$ cat config.mk
export PLATFORM = ihp-sg13g2
export DESIGN_NAME = led_matrix_scanner_flat
export DESIGN_NICKNAME = d
export VERILOG_FILES = /design/src/rtl/led_matrix_scanner_if.sv /design/src/rtl/led_matrix_scanner.sv /design/src/flat_wrapper.sv
export SDC_FILE = /design/constraint.sdc
export NUM_CORES = 1
export LEC_CHECK = 0
export CAP_MARGIN = 20
export CORE_ASPECT_RATIO = 1.1
export CORE_MARGIN = 20
export CORE_UTILIZATION = 30
export CTS_CLUSTER_DIAMETER = 40
export DETAILED_ROUTE_END_ITERATION = 16
export DONT_BUFFER_PORTS = 1
export PLACE_DENSITY = 0.54
export SLEW_MARGIN = 20
export SYNTH_ARGS = -nofsm -noshare
export SYNTH_HDL_FRONTEND = slang
export SYNTH_SLANG_ARGS = --single-unit
$ cat constraint.sdc
create_clock -name system_clk -period 6.9 [get_ports system_clk]
set_input_delay 1.38 -clock system_clk [delete_from_list [all_inputs] [get_ports system_clk]]
set_output_delay 1.38 -clock system_clk [all_outputs]
set_load 0.01 [all_outputs]
$ cat src/rtl/led_matrix_scanner_if.sv
// rtl/led_matrix_scanner_if.sv - frame buffer load handshake between host and scanner
interface led_matrix_scanner_if #(
    parameter int ROWS = 8,
    parameter int COLS = 8
);
    logic [ROWS*COLS-1:0] fb_data;
    logic                 fb_load;
    logic                 fb_ack;

    modport master (output fb_data, output fb_load, input fb_ack);
    modport slave  (input fb_data, input fb_load, output fb_ack);
endinterface

$ cat src/rtl/led_matrix_scanner.sv
// rtl/led_matrix_scanner.sv - row-scanned LED matrix driver with PWM dimming and double-buffered frames
module led_matrix_scanner #(
    parameter int ROWS     = 8,
    parameter int COLS     = 8,
    parameter int DIV      = 1000,
    parameter int PWM_BITS = 4
) (
    input  logic                system_clk,
    input  logic                rst,
    input  logic                enable,
    input  logic [PWM_BITS-1:0] brightness,
    led_matrix_scanner_if.slave fb,
    output logic [ROWS-1:0]     row,
    output logic [COLS-1:0]     col,
    output logic                frame_start
);
    localparam int CNT_W = $clog2(DIV);
    localparam int IDX_W = $clog2(ROWS);
    // Wide enough to hold brightness*DIV without overflow.
    localparam int ON_W  = PWM_BITS + $clog2(DIV + 1);
    localparam logic [CNT_W-1:0] CNT_MAX = CNT_W'(DIV - 1);
    localparam logic [IDX_W-1:0] IDX_MAX = IDX_W'(ROWS - 1);

    logic [CNT_W-1:0]     cnt_q, cnt_d;
    logic [IDX_W-1:0]     idx_q, idx_d;
    logic [ROWS*COLS-1:0] disp_q, disp_d;
    logic [ROWS*COLS-1:0] shadow_q, shadow_d;
    logic                 pending_q, pending_d;
    // Set when the scan wraps to row 0; consumed by the next frame_start.
    logic                 wrap_q, wrap_d;
    logic                 fb_ack_q, fb_ack_d;
    logic [ROWS-1:0]      row_q, row_d;
    logic [COLS-1:0]      col_q, col_d;
    logic                 frame_start_q, frame_start_d;

    logic [ON_W-1:0]      on_time;
    logic                 slot_end;
    logic                 frame_end;
    logic                 lit;
    logic                 fs_hit;

    assign on_time   = (ON_W'(brightness) * ON_W'(DIV)) >> PWM_BITS;
    assign slot_end  = enable && (cnt_q == CNT_MAX);
    assign frame_end = slot_end && (idx_q == IDX_MAX);
    assign lit       = enable && (ON_W'(cnt_q) < on_time);
    assign fs_hit    = enable && (cnt_q == '0) && (idx_q == '0) && wrap_q;

    // Next-state: scan position, frame buffers and registered display outputs.
    always_comb begin
        cnt_d         = cnt_q;
        idx_d         = idx_q;
        disp_d        = disp_q;
        shadow_d      = shadow_q;
        pending_d     = pending_q;
        wrap_d        = wrap_q;
        fb_ack_d      = fb.fb_load;
        row_d         = '0;
        col_d         = '0;
        frame_start_d = fs_hit;

        if (enable) begin
            cnt_d = slot_end ? '0 : cnt_q + 1'b1;
            if (slot_end) begin
                idx_d = (idx_q == IDX_MAX) ? '0 : idx_q + 1'b1;
            end
        end

        // Swap uses the old shadow; a coincident load lands in shadow afterwards.
        if (frame_end && pending_q) begin
            disp_d    = shadow_q;
            pending_d = 1'b0;
        end
        if (fb.fb_load) begin
            shadow_d  = fb.fb_data;
            pending_d = 1'b1;
        end

        if (frame_end) begin
            wrap_d = 1'b1;
        end else if (fs_hit) begin
            wrap_d = 1'b0;
        end

        if (lit) begin
            row_d = ROWS'(1) << idx_q;
            col_d = disp_q[idx_q*COLS +: COLS];
        end
    end

    // State register with asynchronous clear.
    always_ff @(posedge system_clk or posedge rst) begin
        if (rst) begin
            cnt_q         <= '0;
            idx_q         <= '0;
            disp_q        <= '0;
            shadow_q      <= '0;
            pending_q     <= 1'b0;
            wrap_q        <= 1'b0;
            fb_ack_q      <= 1'b0;
            row_q         <= '0;
            col_q         <= '0;
            frame_start_q <= 1'b0;
        end else begin
            cnt_q         <= cnt_d;
            idx_q         <= idx_d;
            disp_q        <= disp_d;
            shadow_q      <= shadow_d;
            pending_q     <= pending_d;
            wrap_q        <= wrap_d;
            fb_ack_q      <= fb_ack_d;
            row_q         <= row_d;
            col_q         <= col_d;
            frame_start_q <= frame_start_d;
        end
    end

    assign row         = row_q;
    assign col         = col_q;
    assign frame_start = frame_start_q;
    assign fb.fb_ack   = fb_ack_q;
endmodule

$ cat src/flat_wrapper.sv
// flat-port wrapper written by rule: the top's interface ports become plain ports
module led_matrix_scanner_flat 
#(
    parameter int ROWS     = 8,
    parameter int COLS     = 8,
    parameter int DIV      = 1000,
    parameter int PWM_BITS = 4
)
  (system_clk, rst, enable, brightness, row, col, frame_start, fb_fb_data, fb_fb_load, fb_fb_ack);
  led_matrix_scanner_if #(.ROWS(ROWS), .COLS(COLS)) fb_i ();
  input  logic system_clk;
  input  logic rst;
  input  logic enable;
  input  logic [PWM_BITS-1:0] brightness;
  output logic [ROWS-1:0] row;
  output logic [COLS-1:0] col;
  output logic frame_start;
  input wire logic [$bits(fb_i.fb_data)-1:0] fb_fb_data;
  input wire logic [$bits(fb_i.fb_load)-1:0] fb_fb_load;
  output wire logic [$bits(fb_i.fb_ack)-1:0] fb_fb_ack;
  assign fb_i.fb_data = fb_fb_data;
  assign fb_i.fb_load = fb_fb_load;
  assign fb_fb_ack = fb_i.fb_ack;
  led_matrix_scanner #(.ROWS(ROWS), .COLS(COLS), .DIV(DIV), .PWM_BITS(PWM_BITS)) u_core (.system_clk(system_clk), .rst(rst), .enable(enable), .brightness(brightness), .fb(fb_i), .row(row), .col(col), .frame_start(frame_start));
endmodule
Word level (Yosys, flattened, before mapping)

Cells that the tools add are included.

Flip-flop bits (word level): 161
Logic and storage cells: 38
Output and inout port bits: 18
Bits of input ports: 72

Reduce and logical (&&, ||, !) cells: 12
Shift operators: 2
Add/sub/neg operators: 2
Mux-type cells: 8
Equal/unequal tests: 2
Order comparisons: 1
Multiply operators: 1

Operators by type and width:

| operator                                                            | number |
|---|---|
| 64-bit by 7-bit indexed part select with 8-bit output               | 1 |
| 8-bit 2-to-1 mux                                                    | 2 |
| 4-bit by 7-bit multiplier with 11-bit output, second input constant | 1 |
| 10-bit by 1-bit adder with 10-bit output, second input constant     | 1 |
| 10-bit equality test, second input constant                         | 1 |
| 10-bit logical NOT                                                  | 1 |
| 10-bit < comparator                                                 | 1 |
| 10-bit 2-to-1 mux                                                   | 1 |
| 1-bit by 3-bit << shifter with 8-bit output, first input constant   | 1 |
| 1-bit logical AND                                                   | 7 |
| 1-bit 2-to-1 mux                                                    | 4 |
| 2-bit nonzero test                                                  | 2 |
| 3-bit by 1-bit adder with 3-bit output, second input constant       | 1 |
| 3-bit equality test, second input constant                          | 1 |
| 3-bit logical NOT                                                   | 1 |
| 3-bit 2-to-1 mux                                                    | 1 |
| 2-bit AND reduction                                                 | 1 |

Longest topological paths before layout

Gate-level depths: netlist of the first run.

Depth in word-level cells: 6
Depth in mapped cells: 10
Mapped depth without buffers: 6

Least setup slack after synthesis of the first run

Ideal clock, no wire load.

Kind: input to register
Start point: in enable
End point: reg u_core.disp_q[0]
Cell stages on the path: 10
Required time: 6.777 ns
Buffers on the path: 4
Slack: 3.965 ns
Library setup time: 0.123 ns
Arrival: 2.812 ns
Path through: buf_8 and4_1 buf_8 and4_2 nand2_2 nor4_2 and4_2 buf_16 buf_16 mux2_2

Longest elaborated chain between the ends: 3

Ends and longest elaborated chain:

| what                   | line                      | text |
|---|---|---|
| start: declaration     | flat_wrapper.sv:13        | `input logic enable;` |
| 1-bit logical AND      | led_matrix_scanner.sv:43  | `assign slot_end = enable && (cnt_q == CNT_MAX);` |
| 1-bit logical AND      | led_matrix_scanner.sv:44  | `assign frame_end = slot_end && (idx_q == IDX_MAX);` |
| 1-bit logical AND      | led_matrix_scanner.sv:69  | `if (frame_end && pending_q) begin` |
| end signal: assignment | led_matrix_scanner.sv:106 | `disp_q <= disp_d;` |
| end: declaration       | led_matrix_scanner.sv:26  | `logic [ROWS*COLS-1:0] disp_q, disp_d;` |

Every way passes these cells.
A chain may end at the register's enable or synchronous reset.

Worst setup path after layout of the first run

Start point: in enable
End point: reg u_core.disp_q[22]

The elaborated chain is that of the path after synthesis.

==> flow_summary_export.csv, run 1 <==
group,metric,value,unit
cts,cts_tree,"done",
critical_path,crit_buf_inv,3,
timing,drv_fanout,1,
critical_path,path_delay_family,"simple AND/OR/NAND/NOR gates",
detailed_routing,dr.pass1.iters,5,
outcome,violations,"fanout limit",
grt,grtUsageTotal,4.81,%
critical_path,end_kind,"register",
logic_synthesis,yosys_warnings,1,
power,p_leak,1.88,uW
logic_synthesis,ys_seq_elements,161,
cts,clkSlewWorstSetupHoldPaths,0.03,ns
logic_synthesis,netlist_instances,494,
outcome,outcome,"complete, but fails checks",
worst_hold_path,hold_class,"register to register",
logic_synthesis,synth_xor_area_share,1.56,%
timing,finalSetupViolCount,0,
final_layout,synthToLayoutAreaGrowth,9.27,%
timing,finalCriticalPeriod,2.94,ns
cts,clock-sinks,161,
grt,grt_max_degree,67,
critical_path,cp_cell_sequence,"and4_1, and4_2, nand2_2, nor4_2, and4_2, buf_1, buf_1, buf_1, mux2_2",
critical_path,worstPathRequired,7.14,ns
cts,numCtsBuffers,49,
cts,cts_buffer_depth,3,
logic_synthesis,ys_dominant_reg_cell,"dfrbpq_1",
critical_path,cpMaxStageDelayCell,"and4_2",
cts,clk_latency,0.37,ns
detailed_routing,drcViolationCount,0,
cts,htreeDepth,5,
power,ir_worst_vdd,7.66,mV
logic_synthesis,ys_seq_area_share,60.5,%
cts,cts_hold_buf,0,
timing,max_clock_freq,0.340,GHz
grt,grt_pass1_wl,32800,um
critical_path,start_kind,"input port",
grt,grt_pass1_vias,4311,
logic_synthesis,synth_comb_area_leader,"multiplexers",
logic_synthesis,yosys.area_share.simple,5.68,%
critical_path,crit_type,"input port to register",
detailed_routing,viasPerCell,6.94,
final_layout,num_antenna_cells,0,
timing,hold_viol,0,
detailed_routing,avgRoutedWirePerCell,39.4,um
placed_design,gp_congestion,0.520,
final_layout,finish.net_count,626,
power,power.density,172,nW/um^2
die,taps,0,
detailed_routing,vias,3839,
cts,cts_setup_buffers,0,
logic_synthesis,synth_area,13000,um^2
logic_synthesis,synth_cell_types,34,
die,rows,57,
grt,antenna_found_initial,0,
critical_path,arrival,3.19,ns
critical_path,critPathMostFrequentCell,"buf_1",
cts,root_buffer,"buf_8",
die,die_w,239,um
timing,fin_skew,0.00813,ns
grt,grt-ovfl-total,0,
logic_synthesis,synth.net_count,566,
flow_run,cap_violations,0,
final_layout,drive_above_1_share,21.5,%
detailed_routing,wl,21800,um
die,dieArea,61800,um^2
timing,fin_tns_setup,0,ns
timing,period_share,42.6,%
die,io_pins,90,
die,die_h,259,um
die,core_area,42700,um^2
placed_design,place_ws,3.57,ns
placed_design,hpwl,16400,um
critical_path,max_stage_delay,0.26,ns
cts,cts_resized,0,
detailed_routing,ant_nets,0,
timing,relSlewSlack,86.1,%
die,initial_core_util,30.5,%
logic_synthesis,synth_compound_area_share,2.99,%
detailed_routing,first_iter_violations,101,
placed_design,portBuffers,0,
logic_synthesis,syn_avg_cell_area,26.4,um^2
logic_synthesis,synthMuxAreaShare,23.7,%
timing,rsz0062_at_grt,"no",
timing,setup_slack,3.96,ns
timing,report.final.slew_viol_count,0,
critical_path,cp_max_fo,8,
timing,worst_slew_pin_slew,0.349,ns
==> flip-flops by register name, summed over array words and instances, names as in the netlist <==
name,cells
u_core.shadow_q,64
u_core.disp_q,64
u_core.row,8
u_core.col,8
u_core.idx_q,3
u_core.pending_q,1
u_core.fb.fb_ack,1
u_core.frame_start,1
u_core.wrap_q,1
u_core.cnt_q,10
==> worst min-delay path: stages, from the launching register on <==
cell      delay [ns]
dfrbpq_1        0.17
inv_1           0.04
o21ai_1         0.06
==> routing by layer <==
metal | part of all wire (%) | up-vias | routed length [um] | GRT usage (%)
Metal1 | - | 2028 | - | -
Metal2 | 55 | 1784 | 12000 | 12.1
Metal3 | 45 | 27 | 9730 | 7.66
Metal4 | 0.28 | 0 | 61 | 0
Metal5 | 0 | - | 0 | 0
==> cell usage in the layout, fill, tap and decap left out, drive strengths merged, types with 4 or more instances in the layout <==
cell type and count:
a21oi 15, o21ai 12, xnor2 11, nand2 29, nor2b 4, a22oi 6, a21o 4, dfrbpq 161
nand3 5, nor2 12, nor3 5, nor4 10, buf 99, mux2 130, mux4 16, inv 13
==> per-stage QoR <==
step	hold slack [ns]	std cells	instance area, um^2	power, uW	util, %
6_report	0.307	553	14200	2450	33.4
5_1_grt	0.321	553	14200	2520	33.4
3_3_place_gp	0.300	503	12700	1470	29.8
3_5_place_dp	0.292	503	12700	1470	29.8
4_1_cts	0.307	553	14200	2460	33.4
2_1_floorplan	0.270	494	13000	1480	-
==> synthesized netlist by cell type (all sizes together), types with 4 or more instances <==
library cell / instances / area share (%)
a21o: 4 / 0.39
a21oi: 15 / 1.0
a22oi: 6 / 0.50
buf: 41 / 5.1
dfrbpq: 161 / 61
inv: 12 / 0.51
mux2: 130 / 19
mux4: 16 / 4.7
nand2: 29 / 1.6
nand3: 5 / 0.35
nor2: 12 / 0.67
nor2b: 4 / 0.28
nor3: 5 / 0.35
nor4: 10 / 0.92
o21ai: 12 / 0.84
xnor2: 11 / 1.2
==> logic make-up (layout without fill, tap and decap cells) <==
logic type      count (synthesis)  after routing
simple gates                   81             81
buf+inv                        53            112
xor+xnor                       14             14
flops                         161            161
mux                           146            146
compound gates                 39             39
==> power breakdown <==
part	internal [uW]	switching [uW]
combinational	56.6	53.3
clock	687	297
sequential	1320	32.6
total	2070	383
==> area by class of cell <==
type	instances	area [um^2]
Clock inverter	1	5.44
Multi-Input combinational cell	280	4420
Inverter	12	67.1
Timing Repair Buffer	50	363
Clock buffer	49	1500
Fill cell	2639	28500
Sequential cell	161	7890
==> final timing paths <==
kind                                       from             endpoint  slack [ns]  cells after the start
worst max-delay path                     enable    u_core.disp_q[22]        3.96                      9
worst min register to register    u_core.wrap_q        u_core.wrap_q        0.31                      2
worst max register to register  u_core.cnt_q[2]    u_core.disp_q[22]        4.67                      9
min in group asynchronous                   rst  u_core.shadow_q[35]        1.33                      1
worst min-delay path              u_core.wrap_q        u_core.wrap_q        0.31                      2
max in group asynchronous                   rst      u_core.cnt_q[5]        4.82                      4
No activity file was read; power rests on OpenSTA's default activity.
==> run 2: changes to the inputs <==
Settings changed: PLACE_DENSITY 0.54 to 0.56.
Clock period 6.9 ns to 2.55 ns, I/O delays scaled along.
==> flow_summary_export.csv, run 2 (synthesis results as in run 1) <==
group,metric,value,unit
detailed_routing,wl_metal2,12400,um
placed_design,gp_congestion,0.515,
final_layout,mostFrequentLayoutCells,"dfrbpq_1, mux2_1, mux2_2",
placed_design,hpwl,16300,um
cts,cts_buffer_depth,3,
power,ir_worst_vdd,4.85,mV
final_layout,top_regs,"u_core.disp_q (64), u_core.shadow_q (64), u_core.cnt_q (10)",
outcome,outcome,"complete, but fails checks",
timing,worst_slew_pin_slew,0.440,ns
timing,drv_fanout,1,
power,fin_total_pwr,6650,uW
die,die_h,259,um
timing,period_share,76.3,%
detailed_routing,avgRoutedWirePerCell,39.3,um
cts,cts_tree,"done",
detailed_routing,viasPerCell,6.86,
grt,antenna_found_initial,0,
critical_path,r2r_cells,8,
cts,clock-sinks,161,
critical_path,r2r_setup_slack,0.60,ns
grt,grt_max_degree,67,
timing,rsz0062_at_grt,"no",
die,rows,57,
die,core_area,42700,um^2
power,p_leak,1.88,uW
worst_hold_path,min_path_cells,0,
critical_path,crit_type,"register to register",
cts,cts_resized,0,
critical_path,end_kind,"register",
final_layout,finish.net_count,633,
worst_hold_path,holdPathEnd,"u_core.fb.fb_ack",
power,power.density,465,nW/um^2
detailed_routing,ant_nets,0,
cts,root_buffer,"buf_8",
detailed_routing,wl_metal3,9410,um
timing,fin_skew,0.0132,ns
timing,relSlewSlack,82.4,%
cts,cts_setup_buffers,0,
flow_run,cap_violations,0,
cts,htreeDepth,5,
detailed_routing,vias,3841,
final_layout,num_antenna_cells,0,
final_layout,synthToLayoutAreaGrowth,9.77,%
detailed_routing,dr.pass1.iters,6,
critical_path,r2r-start,"u_core.cnt_q[2]",
critical_path,start_kind,"register",
die,taps,0,
timing,max_clock_freq,0.514,GHz
detailed_routing,highest_layer,"Metal5",
final_layout,drive_above_1_share,22.1,%
placed_design,portBuffers,0,
grt,grt_pass1_vias,4327,
detailed_routing,wl,22000,um
critical_path,cp_max_fo,8,
worst_hold_path,hold_class,"input port to register",
timing,hold_viol,0,
die,initial_core_util,30.5,%
die,dieArea,61800,um^2
grt,grt-ovfl-total,0,
timing,fin_tns_setup,0,ns
cts,clk_latency,0.38,ns
worst_hold_path,min_from,"fb_fb_load",
die,die_w,239,um
timing,finalSetupViolCount,0,
grt,grtUsageTotal,4.83,%
outcome,violations,"fanout limit",
timing,finalCriticalPeriod,1.95,ns
die,io_pins,90,
detailed_routing,drcViolationCount,0,
critical_path,arrival,2.19,ns
critical_path,worstPathRequired,2.80,ns
cts,cts_hold_buf,0,
cts,numCtsBuffers,49,
grt,grt_pass1_wl,33000,um
timing,report.final.slew_viol_count,0,
detailed_routing,route.metal4.wl,203,um
final_layout,final_common_cell,"dfrbpq_1",
detailed_routing,first_iter_violations,109,
cts,clkSlewWorstSetupHoldPaths,0.03,ns
critical_path,regToRegEndpoint,"u_core.disp_q[30]",
## run 2: worst max-delay path by stage
stage,from,to,cells past startpoint
global placement,enable,u_core.disp_q[30],8
global route,u_core.cnt_q[2],u_core.disp_q[22],8
detailed placement,enable,u_core.disp_q[22],8
floorplan,rst,u_core.cnt_q[0],1
finish,u_core.cnt_q[2],u_core.disp_q[30],8
CTS,u_core.cnt_q[2],u_core.disp_q[14],8
## run 2: worst max-delay path, cell delays in order (launching register included)
cell and delay, ns:
dfrbpq_1 0.24, and4_1 0.24, and4_2 0.23, nand2_2 0.08
nor4_2 0.12, and4_2 0.32, buf_4 0.17, buf_1 0.20
mux2_2 0.22
## run 2: where the power goes
part           switching [uW]  internal [uW]
registers                90.3           3580
clock network             822           1860
logic                     144            154
## run 2: per-stage QoR
step,cell area (um^2),setup slack (ns),hold WS [ns],util (%),std cells
3_5_place_dp,12800,0.379,0.298,30.0,510
4_1_cts,14300,0.575,0.181,33.5,560
6_report,14300,0.603,0.174,33.5,560
2_1_floorplan,13000,0.436,0.270,-,494
3_3_place_gp,12800,0.414,0.295,30.0,510
5_1_grt,14300,0.410,0.148,33.5,560
## run 2: per-layer routing
| metal | GRT usage [%] | vias to the layer above |
|---|---|---|
| Metal1 | - | 2037 |
| Metal2 | 12.5 | 1752 |
| Metal3 | 7.45 | 50 |
| Metal4 | 0 | 2 |
| Metal5 | 0 | - |
## run 2: area by class of cell
type / instances / area, um^2
Inverter: 12 / 68.9
Sequential cell: 161 / 7890
Clock inverter: 1 / 5.44
Timing Repair Buffer: 57 / 426
Clock buffer: 49 / 1500
Multi-Input combinational cell: 280 / 4420
Fill cell: 2599 / 28400
